[src/rtl/al_cdac.sv]
// al_cdac: serial loader for the comparator-threshold DAC.
// Latches {DAC_CTRL, BPI_AL_REG} on a CAPTURE rising edge and shifts the
// 16-bit frame out MSB-first, changing SDATA just after each CLK1MHZ falling
// edge so the DAC samples on CLK1MHZ rising edges. DONE is sticky until
// CLR_AL_DONE. CLK1MHZ is sampled as data in the CLK40 domain.
module al_cdac #(
  parameter logic [3:0] DAC_CTRL = 4'hC,
  parameter int         NBITS    = 16
) (
  input  logic        CLK40,
  input  logic        RST,
  input  logic        CLK1MHZ,
  input  logic        CLR_AL_DONE,
  input  logic        CAPTURE,
  input  logic [11:0] BPI_AL_REG,
  output logic        SHCK_ENA,
  output logic        SDATA,
  output logic        DAC_ENB,
  output logic        DONE
);

  localparam int CW = $clog2(NBITS);

  typedef enum logic [1:0] {
    ST_IDLE  = 2'd0,
    ST_SYNC  = 2'd1,
    ST_SHIFT = 2'd2
  } state_t;

  state_t           state_r;
  state_t           state_nxt_s;

  logic             c1m_meta_r;
  logic             c1m_sync_r;
  logic             c1m_d_r;
  logic             cap_d_r;
  logic             fall_tick_s;
  logic             cap_rise_s;

  logic [NBITS-1:0] shreg_r;
  logic [CW-1:0]    cnt_r;
  logic             shck_ena_r;
  logic             sdata_r;
  logic             dac_enb_r;
  logic             done_r;

  logic [NBITS-1:0] shreg_nxt_s;
  logic [CW-1:0]    cnt_nxt_s;
  logic             shck_ena_nxt_s;
  logic             sdata_nxt_s;
  logic             dac_enb_nxt_s;
  logic             done_set_s;
  logic             last_bit_s;

  assign fall_tick_s = c1m_d_r & ~c1m_sync_r;
  assign cap_rise_s  = CAPTURE & ~cap_d_r;
  assign last_bit_s  = (cnt_r == CW'(NBITS - 1));

  // Two-flop synchronizer for CLK1MHZ plus edge-detect history flops.
  always_ff @(posedge CLK40) begin
    if (!RST) begin
      c1m_meta_r <= 1'b0;
      c1m_sync_r <= 1'b0;
      c1m_d_r    <= 1'b0;
      cap_d_r    <= 1'b0;
    end else begin
      c1m_meta_r <= CLK1MHZ;
      c1m_sync_r <= c1m_meta_r;
      c1m_d_r    <= c1m_sync_r;
      cap_d_r    <= CAPTURE;
    end
  end

  // FSM state register.
  always_ff @(posedge CLK40) begin
    if (!RST) begin
      state_r <= ST_IDLE;
    end else begin
      state_r <= state_nxt_s;
    end
  end

  // FSM next-state logic: capture, wait for first tick, shift NBITS ticks.
  always_comb begin
    state_nxt_s = state_r;
    case (state_r)
      ST_IDLE: begin
        if (cap_rise_s) begin
          state_nxt_s = ST_SYNC;
        end else begin
          state_nxt_s = ST_IDLE;
        end
      end
      ST_SYNC: begin
        if (fall_tick_s) begin
          state_nxt_s = ST_SHIFT;
        end else begin
          state_nxt_s = ST_SYNC;
        end
      end
      ST_SHIFT: begin
        if (fall_tick_s && last_bit_s) begin
          state_nxt_s = ST_IDLE;
        end else begin
          state_nxt_s = ST_SHIFT;
        end
      end
      default: begin
        state_nxt_s = ST_IDLE;
      end
    endcase
  end

  // FSM output logic: next values of the registered pins and datapath.
  always_comb begin
    shreg_nxt_s    = shreg_r;
    cnt_nxt_s      = cnt_r;
    shck_ena_nxt_s = shck_ena_r;
    sdata_nxt_s    = sdata_r;
    dac_enb_nxt_s  = dac_enb_r;
    done_set_s     = 1'b0;
    case (state_r)
      ST_IDLE: begin
        shck_ena_nxt_s = 1'b0;
        sdata_nxt_s    = 1'b0;
        dac_enb_nxt_s  = 1'b1;
        if (cap_rise_s) begin
          shreg_nxt_s = {DAC_CTRL, BPI_AL_REG};
        end else begin
          shreg_nxt_s = shreg_r;
        end
      end
      ST_SYNC: begin
        if (fall_tick_s) begin
          dac_enb_nxt_s  = 1'b0;
          shck_ena_nxt_s = 1'b1;
          sdata_nxt_s    = shreg_r[NBITS-1];
          cnt_nxt_s      = {CW{1'b0}};
        end else begin
          cnt_nxt_s = cnt_r;
        end
      end
      ST_SHIFT: begin
        if (fall_tick_s && last_bit_s) begin
          shck_ena_nxt_s = 1'b0;
          sdata_nxt_s    = 1'b0;
          dac_enb_nxt_s  = 1'b1;
          done_set_s     = 1'b1;
        end else if (fall_tick_s) begin
          shreg_nxt_s = {shreg_r[NBITS-2:0], 1'b0};
          sdata_nxt_s = shreg_r[NBITS-2];
          cnt_nxt_s   = cnt_r + CW'(1);
        end else begin
          cnt_nxt_s = cnt_r;
        end
      end
      default: begin
        shck_ena_nxt_s = 1'b0;
        sdata_nxt_s    = 1'b0;
        dac_enb_nxt_s  = 1'b1;
      end
    endcase
  end

  // Datapath and pin registers; reset aborts any frame in progress.
  always_ff @(posedge CLK40) begin
    if (!RST) begin
      shreg_r    <= {NBITS{1'b0}};
      cnt_r      <= {CW{1'b0}};
      shck_ena_r <= 1'b0;
      sdata_r    <= 1'b0;
      dac_enb_r  <= 1'b1;
    end else begin
      shreg_r    <= shreg_nxt_s;
      cnt_r      <= cnt_nxt_s;
      shck_ena_r <= shck_ena_nxt_s;
      sdata_r    <= sdata_nxt_s;
      dac_enb_r  <= dac_enb_nxt_s;
    end
  end

  // Sticky DONE flag; setting on the last tick beats a simultaneous clear.
  always_ff @(posedge CLK40) begin
    if (!RST) begin
      done_r <= 1'b0;
    end else if (done_set_s) begin
      done_r <= 1'b1;
    end else if (CLR_AL_DONE) begin
      done_r <= 1'b0;
    end else begin
      done_r <= done_r;
    end
  end

  assign SHCK_ENA = shck_ena_r;
  assign SDATA    = sdata_r;
  assign DAC_ENB  = dac_enb_r;
  assign DONE     = done_r;

endmodule

[config.mk]
export PLATFORM = asap7
export DESIGN_NAME = al_cdac
export DESIGN_NICKNAME = d
export VERILOG_FILES = /design/src/rtl/al_cdac.sv
export SDC_FILE = /design/constraint.sdc
export NUM_CORES = 1
export LEC_CHECK = 0
export BUFFER_PORTS_ARGS = -buffer_cell BUFx2_ASAP7_75t_R
export CORE_ASPECT_RATIO = 1.5
export CORE_UTILIZATION = 52
export CORNER = BC
export CTS_CLUSTER_DIAMETER = 20
export DETAILED_ROUTE_END_ITERATION = 10
export PLACE_DENSITY = 0.77
export REMOVE_ABC_BUFFERS = 1
export SYNTH_ARGS = -nofsm -noshare
export SYNTH_HDL_FRONTEND = slang
export SYNTH_SLANG_ARGS = --single-unit
[constraint.sdc]
# times in ps, capacitances in fF
create_clock -name CLK40 -period 200 [get_ports CLK40]
set_clock_uncertainty 20 [all_clocks]
set_input_delay 30 -clock CLK40 [delete_from_list [all_inputs] [get_ports CLK40]]
set_output_delay 30 -clock CLK40 [all_outputs]
set_load 2 [all_outputs]
==> summary.md, run 1 <==
| Metric | Value |
|---|---|
| Status | `finished, final reports clean` |
| Largest net degree at the start of global routing | `24` |
| Clk Latency, worst-skew pair | `37 ps` |
| Clock Sinks | `30` |
| R2r worst-path depth | `5` |
| Sequential area share after synthesis | `0.400` |
| H-tree Lvls | `2` |
| Measured slew at the worst slew-check pin | `44.3 ps` |
| Worst-path clk slew | `23 ps` |
| WHS Endpoint | `shreg_r[3]` |
| Static leakage | `17.7 nW` |
| R2r endpoint | `shreg_r[5]` |
| Final cell count without fillers | `275` |
| Port Buffer Count | `20` |
| Vias in the first global route | `1682` |
| Vias/cell | `6.20` |
| Critical path capture point type | `flip-flop` |
| Crit path max fanout | `11` |
| Top flop regs | `shreg_r x16, cnt_r x4, state_r x2` |
| Remaining Overflow, GRT | `0` |
| Util after Layout | `0.669` |
| CP required | `217 ps` |
| Area grow syn2layout | `25.5%` |
| Crit path buffers/inverters | `1` |
| Placer congestion estimate | `0.509` |
| Ports | `21` |
| Dpl hpwl | `310 um` |
| #FFs+latches synth | `30` |
| CTS tree | `done` |
| Place WS | `-7.72 ps` |
| Post-Syn Area per Cell | `0.125 sq um` |
| Delay of the slowest critical-path stage | `44 ps` |
| Share of layout cells above drive strength 1 | `0.382` |
| Detailed Routing Iterations Pass 1 | `4` |
| Synthesized instance count | `175` |
| Hold path cells | `3` |
| Crit path arrival time | `213 ps` |
| Placed cell count | `254` |
| Crit path max-delay family | `simple AND/OR/NAND/NOR gates` |
| Slew Limit Headroom | `0.862` |
| Routed vias | `1706` |
| Final period util | `0.979` |
| Post-synthesis async set-or-reset flop share | `0` |
| Setup_tns | `0 ps` |
| Synthesized area | `21.9 sq um` |
| FP Rows | `29` |
| WS Path Type | `flip-flop to flip-flop` |
| Max-slew violation count | `0` |
| Worst min path class | `input port to flip-flop` |
| R2R setup slack | `4 ps` |
| Initial core utilization | `0.533` |
| Power Density | `20000 nW/um^2` |
| Yosys cell types | `25` |
| Core area | `41.0 sq um` |
| CTS max path bufs | `2` |
| Drt drc | `0` |
| FF-to-FF Start | `cnt_r[3]` |
| Largest register FFs | `16` |
| RSZ-0062 raised after global routing | `no` |
| Fmax | `5110 MHz` |
| Die area | `72.5 sq um` |
| Fin. Hold Viols | `0` |
| Ys flop type | `DFFHQNx1` |
| Biggest register | `shreg_r` |
| Routed Antenna Nets | `0` |
| Final setup fails | `0` |
| DR iter-0 viols | `29` |
| PnR worst setup slack | `4.23 ps` |
| Overall die height | `9.94 um` |
| Total Nets Final | `233` |
| Die X | `7.30 um` |
| Post-layout power | `0.549 mW` |
| Number of buffers created by CTS | `5` |
| DR WL/cell | `1.55 um` |
| Final wirelength | `427 um` |
| Critical-path top delay cell | `DFFHQNx1` |
| Yosys warning count | `1` |
| Worst path cell trace | `OR4x1, AND5x2, BUFx6f, OR3x1, OA211x2` |
| CP startpoint kind | `flip-flop` |
| VDD IR max | `11500 uV` |
| First-pass GRT wire length | `720 um` |
| Maximum Capacitance Violations | `0` |
| Clk root buf | `BUFx2` |
| Hold_sp | `BPI_AL_REG[3]` |
| Antenna Cells | `0` |
| Fin crit period | `196 ps` |
| GRT Resource Usage Total | `0.0772` |
[cell usage in the layout, fill, tap and decap left out, drive strengths merged]
cell / Yosys / layout
BUF: 12 / 54
DFFHQN: 30 / 30
INV: 25 / 25
AO21: 17 / 17
OR3: 17 / 17
AND3: 15 / 15
OA211: 14 / 14
AND4: 9 / 9
AND2: 9 / 9
AOI21: 5 / 5
NOR2: 5 / 5
NAND2: 4 / 4
AOI211: 3 / 3
OA21: 2 / 2
OR5: 2 / 2
AND5: 2 / 2
OR4: 1 / 1
OA221: 1 / 1
AOI22: 1 / 1
OAI21: 1 / 1
[cell families after synthesis]
logic type / share of synthesized area
AO/OA/AOI/OAI: 0.225
flip-flops: 0.400
buffers and inverters: 0.0960
AND/OR/NAND/NOR: 0.279
[how the worst max path moves through the flow]
stage / start / depth (start not counted) / end
3_3_place_gp: cnt_r[1] / 5 / shreg_r[6]
4_1_cts: cnt_r[3] / 5 / shreg_r[5]
6_report: cnt_r[3] / 5 / shreg_r[5]
3_5_place_dp: cnt_r[1] / 5 / shreg_r[5]
5_1_grt: cnt_r[3] / 5 / shreg_r[2]
2_1_floorplan: state_r[1] / 4 / shreg_r[10]
[cells in the mapped netlist, types with 2 or more instances]
cell type / number / area share
AND2x2: 9 / 0.036
AND3x1: 15 / 0.060
AND4x1: 9 / 0.042
AO21x1: 17 / 0.068
AOI211x1: 3 / 0.024
AOI21x1: 5 / 0.027
BUFx2: 9 / 0.030
DFFHQNx1: 30 / 0.40
INVx1: 25 / 0.050
NAND2x1: 4 / 0.016
NOR2x1: 4 / 0.016
OA211x2: 14 / 0.075
OA21x2: 2 / 0.0093
OR3x1: 17 / 0.068
OR5x1: 2 / 0.011
[repair_timing]
item | CTS | global route
hold endpoints to repair | 10 | 1
setup buffers | 1 | 1
gates resized for setup | 0 | 1
hold buffers | 10 | 1
setup endpoints to repair | 13 | 5
[through the flow]
stage | hold slack, ps | area, sq um
after floorplan | 4.59 | 20.9
after global placement | 13.0 | 25.3
after detailed placement | 13.1 | 25.3
after CTS | 1.22 | 27.2
after global routing | 2.30 | 27.5
final | 4.01 | 27.5
[power breakdown]
part           total (mW)  switching, mW  leakage (nW)  internal [mW]
Clock               0.228         0.0832         0.989          0.145
Combinational      0.0754         0.0361          11.9         0.0392
Sequential          0.245        0.00591          4.84          0.239
Total               0.549          0.125          17.7          0.424
[worst min-delay path: stages]
cell and delay [ps]:
BUFx2 10, AO21x1 13, OA211x2 21
[area by class of cell]
cell class                      count  area [sq um]
Clock buffer                        8          1.15
Multi-Input combinational cell    108          11.1
Timing Repair Buffer               46          3.69
Fill cell                         219          13.6
Sequential cell                    30          8.75
Inverter                           25          1.09
Tap cell                           58          1.69
[per-layer routing]
metal	part of all wire	wire length, um	global-route usage	up-vias
M1	-	-	-	697
M2	0.33	141	0.144	895
M7	0	0	0	-
M5	0.023	10	0.0240	0
M4	0.082	35	0.0304	11
M6	0	0	0	0
M3	0.56	239	0.173	103
Note: power is estimated with default switching activity, not from simulation.
==> inputs of run 2 (changes only) <==
ABC_AREA = 1   (was not set)
CORE_UTILIZATION = 53   (was 52)
==> run 2 against run 1 <==
Synthesized cell count grew 26%; final area rose by 18%; first-iteration DRC count fell by 90%.
==> summary.md, run 2 <==
| Metric | Value |
|---|---|
| Final instance area | `32.5 sq um` |
| Maximum Capacitance Violations | `0` |
| Detailed Routing Iterations Pass 1 | `2` |
| Number of buffers created by CTS | `5` |
| Hold path cells | `4` |
| Die area | `84.7 sq um` |
| WHS Endpoint | `DONE` |
| Ys flop type | `DFFHQNx1` |
| Top flop regs | `shreg_r x16, cnt_r x4, state_r x2` |
| Dpl hpwl | `329 um` |
| Synthesized area | `27.3 sq um` |
| Setup_tns | `0 ps` |
| R2r endpoint | `shreg_r[0]` |
| R2R setup slack | `8 ps` |
| Core area | `49.9 sq um` |
| Post-synthesis async set-or-reset flop share | `0` |
| First-pass GRT wire length | `756 um` |
| Power Density | `14200 nW/um^2` |
| Post-Syn Area per Cell | `0.123 sq um` |
| Synthesized instance count | `221` |
| Area of the multi-input gates | `16.1 sq um` |
| DR WL/cell | `1.32 um` |
| Ports | `21` |
| VDD IR max | `6320 uV` |
| Hold slack | `2.77 ps` |
| Largest area contributor in the netlist | `DFFHQNx1` |
| Drt drc | `0` |
| Leading cell type in the layout, fill and taps excluded | `NAND2x1` |
| CTS tree | `done` |
| Routed Antenna Nets | `0` |
| Most common cell in the netlist | `NAND2x1` |
| Total Nets Final | `278` |
| Final period util | `0.960` |
| Biggest register | `shreg_r` |
| Clk root buf | `BUFx2` |
| CP startpoint kind | `flip-flop` |
| Synth top cells by count | `NAND2x1, INVx1, DFFHQNx1` |
| Dpl cell area | `31.2 sq um` |
| Placed cell count | `310` |
| Fillers | `294` |
| Largest net degree at the start of global routing | `18` |
| Yosys warning count | `1` |
| #FFs+latches synth | `30` |
| RSZ-0062 raised after global routing | `no` |
| Largest register FFs | `16` |
| Final cell count without fillers | `325` |
| Measured slew at the worst slew-check pin | `67.8 ps` |
| Fmax | `5210 MHz` |
| Status | `finished, final reports clean` |
| Area grow syn2layout | `19.0%` |
| Crit path max fanout | `16` |
| Clock Sinks | `30` |
| Slew Limit Headroom | `0.788` |
| Routed vias | `1807` |
| Worst min path class | `input port to flip-flop` |
| Crit path arrival time | `198 ps` |
| H-tree Lvls | `2` |
| Commonest non-fill, non-tap cells in the layout | `NAND2x1, BUFx2, INVx1` |
| FF-to-FF Start | `state_r[0]` |
| Vias/cell | `5.56` |
| Antenna Cells | `0` |
| Overall die height | `10.8 um` |
| Final setup fails | `0` |
| Placer congestion estimate | `0.486` |
| Synth top area share | `0.321` |
| Static leakage | `19.8 nW` |
| Remaining Overflow, GRT | `0` |
| DR iter-0 viols | `3` |
| GRT Resource Usage Total | `0.0711` |
| Worst-path clk slew | `22 ps` |
| Die X | `7.86 um` |
| Max-slew violation count | `0` |
| Vias in the first global route | `1832` |
| Port Buffer Count | `20` |
| Synth area leaders | `DFFHQNx1, NAND2x1, AOI21x1` |
| FP Rows | `32` |
| R2r worst-path depth | `7` |
| Sequential Area | `8.75 sq um` |
| Initial core utilization | `0.546` |
| WS Path Type | `flip-flop to flip-flop` |
| Share of layout cells above drive strength 1 | `0.241` |
| CTS max path bufs | `2` |
| CP required | `206 ps` |
| Clk Latency, worst-skew pair | `37 ps` |
| Fin. Hold Viols | `0` |
| Critical path capture point type | `flip-flop` |
| Fin crit period | `192 ps` |
| Final wirelength | `428 um` |
| Sequential area share after synthesis | `0.321` |
| Hold_sp | `CLR_AL_DONE` |
| Yosys cell types | `21` |
-- run 2: repair_timing --
item                       in CTS  in global routing
setup buffers                   0                  0
setup endpoints to repair       0                 10
gates resized for setup         0                  2
hold buffers                    8                  0
hold endpoints to repair        4                  0
-- run 2: how the worst max path moves through the flow --
stage / from / end / slack [ps] / cells after the start
3_3_place_gp: state_r[0] / shreg_r[13] / 8 / 7
6_report: state_r[0] / shreg_r[0] / 8 / 7
5_1_grt: state_r[0] / shreg_r[2] / 0.2 / 7
2_1_floorplan: state_r[0] / shreg_r[0] / -35 / 7
4_1_cts: state_r[0] / shreg_r[14] / 4 / 7
3_5_place_dp: state_r[0] / shreg_r[10] / 6 / 7
-- run 2: kinds of logic after synthesis --
| family | count (synthesis) | synth area share |
|---|---|---|
| and+or+nand+nor | 92 | 0.359 |
| AOI/OAI and AO/OA | 56 | 0.232 |
| buffers and inverters | 43 | 0.0882 |
| DFF | 30 | 0.321 |
-- run 2: final cells by class --
type / count / share of cell area
multi-input combinational: 148 / 0.497
sequential: 30 / 0.269
timing repair buffer: 42 / 0.111
tap: 64 / 0.0575
inverter: 34 / 0.0480
clock buffer: 6 / 0.0148
clock inverter: 1 / 0.00225
-- run 2: worst max-delay path: stages, from the launching register on --
cell      delay [ps]
DFFHQNx1          47
INVx2             14
NOR2x2            14
BUFx12f           20
NAND3x1           17
BUFx10            24
NAND3x1           10
AOI21x1            9
-- run 2: layer usage --
metal  GRT usage  vias to the layer above  wire length, um
M7             0                        -                0
M6             0                        0                0
M5        0.0331                        0               20
M4        0.0187                       19               23
M3         0.159                       50              236
M2         0.133                      965              148
M1             -                      773                -
-- run 2: metrics by stage --
step | power [mW] | worst slack, ps | util
2_1_floorplan | 0.319 | -35.5 | -
3_3_place_gp | 0.337 | 7.65 | 0.624
3_5_place_dp | 0.338 | 6.47 | 0.624
4_1_cts | 0.464 | 3.73 | 0.647
5_1_grt | 0.475 | 0.241 | 0.650
6_report | 0.461 | 7.98 | 0.650
-- run 2: report_power, final --
group	leakage, nW	total [mW]	switching, mW	internal (mW)
clock network	0.353	0.129	0.0811	0.0484
logic	14.6	0.0889	0.0535	0.0354
registers	4.86	0.243	0.00523	0.238
==> inputs of run 3 (changes only) <==
CORE_UTILIZATION = 45   (was 53)
HOLD_SLACK_MARGIN = 10.0   (was not set)
PLACE_DENSITY = 0.68   (was 0.77)
==> run 3 against run 2 <==
Die area rose by 14%; cell count grew 5.5%; register-to-register slack hardly changed; worst hold slack improved by 9.6 ps; count of clock-buffer cells in the layout rose by 2; fmax up 0.72%; critical endpoint unchanged; largest cell class unchanged; largest power group unchanged.
==> summary.md, run 3 (same netlist as run 2, synthesis figures left out) <==
| Metric | Value |
|---|---|
| Status | `finished, final reports clean` |
| Drt drc | `0` |
| Worst min path class | `input port to flip-flop` |
| Die X | `8.36 um` |
| Area grow syn2layout | `22.1%` |
| Final wirelength | `449 um` |
| Fin crit period | `191 ps` |
| Final period util | `0.953` |
| Remaining Overflow, GRT | `0` |
| GRT Resource Usage Total | `0.0627` |
| Port Buffer Count | `20` |
| CTS tree | `done` |
| Sequential Area | `8.75 sq um` |
| PnR worst setup slack | `9.36 ps` |
| Vias in the first global route | `1796` |
| Vias/cell | `5.31` |
| Die area | `96.4 sq um` |
| Crit path arrival time | `197 ps` |
| Routed vias | `1822` |
| Place WS | `8.43 ps` |
| Fmax | `5250 MHz` |
| Hold buffer count at cts | `23` |
| CP required | `207 ps` |
| Total Nets Final | `289` |
| Fin. Hold Viols | `0` |
| H-tree Lvls | `2` |
| Max-slew violation count | `0` |
| Largest register FFs | `16` |
| Initial core utilization | `0.457` |
| Clock Sinks | `30` |
| Overall die height | `11.5 um` |
| Crit path max fanout | `8` |
| Slew Limit Headroom | `0.787` |
| Detailed Routing Iterations Pass 1 | `2` |
| Static leakage | `19.6 nW` |
| Routed Antenna Nets | `0` |
| Placer congestion estimate | `0.526` |
| Largest net degree at the start of global routing | `19` |
| R2R setup slack | `9 ps` |
| RSZ-0062 raised after global routing | `no` |
| Core area | `59.7 sq um` |
| Dpl hpwl | `325 um` |
| Final setup fails | `0` |
| Postcts setup bufs | `0` |
| DR WL/cell | `1.31 um` |
| Biggest register | `shreg_r` |
| Fillers | `317` |
| Number of gates resized after cts | `0` |
| Measured slew at the worst slew-check pin | `68.3 ps` |
| CTS max path bufs | `2` |
| Worst-path clk slew | `22 ps` |
| Antenna Cells | `0` |
| DR iter-0 viols | `9` |
| Number of buffers created by CTS | `5` |
| Top flop regs | `shreg_r x16, cnt_r x4, state_r x2` |
| First-pass GRT wire length | `772 um` |
| Power Density | `14600 nW/um^2` |
| Clk root buf | `BUFx2` |
| Clk Latency, worst-skew pair | `37 ps` |
| Ports | `21` |
| VDD IR max | `3080 uV` |
| CP startpoint kind | `flip-flop` |
| Share of layout cells above drive strength 1 | `0.275` |
| Commonest non-fill, non-tap cells in the layout | `NAND2x1, BUFx2, INVx1` |
| Area of the multi-input gates | `16.1 sq um` |
| WS Path Type | `flip-flop to flip-flop` |
| Setup_tns | `0 ps` |
| Critical path capture point type | `flip-flop` |
| Maximum Capacitance Violations | `0` |
| FP Rows | `35` |
[run 3: area by class of cell]
class | instances | share of cell area
inverters | 34 | 0.0468
well taps | 70 | 0.0613
flip-flops and latches | 30 | 0.263
multi-input cells | 148 | 0.484
clock buffers | 8 | 0.0214
repair buffers | 53 | 0.124
[run 3: through the flow]
step	std cells	hold slack [ps]	instance area [sq um]	util	power [mW]
after floorplan	212	4.59	26.4	-	0.319
after global placement	312	16.5	30.9	0.518	0.336
after detailed placement	312	17.0	30.9	0.518	0.337
after CTS	343	12.4	33.3	0.558	0.489
after global routing	343	11.7	33.3	0.558	0.500
final	343	12.4	33.3	0.558	0.487
[run 3: per-layer routing]
metal	vias up	routed length (um)	GRT usage
M1	796	-	-
M7	-	0	0
M2	967	170	0.126
M6	0	0	0
M3	43	243	0.137
M5	0	13	0.0205
M4	16	22	0.0207
[run 3: critical path: stages, from the launching register on]
cell	delay (ps)
DFFHQNx1	43
INVx1	14
NOR2x1	19
NAND2x2	17
NAND2x2	17
BUFx3	26
NAND3x1	11
AOI21x1	10
[run 3: final timing paths]
kind / start / end / cells after the start
setup reg to reg: c1m_sync_r / shreg_r[0] / 7
hold reg to reg: c1m_meta_r / c1m_sync_r / 1
setup / recovery: c1m_sync_r / shreg_r[0] / 7
hold / removal: RST / DONE / 4
[run 3: report_power, final]
part | leakage, nW | switching [mW] | total, mW | internal, mW
Combinational | 14.3 | 0.0549 | 0.0937 | 0.0387
Sequential | 4.86 | 0.00530 | 0.243 | 0.238
Clock | 0.478 | 0.0807 | 0.150 | 0.0695
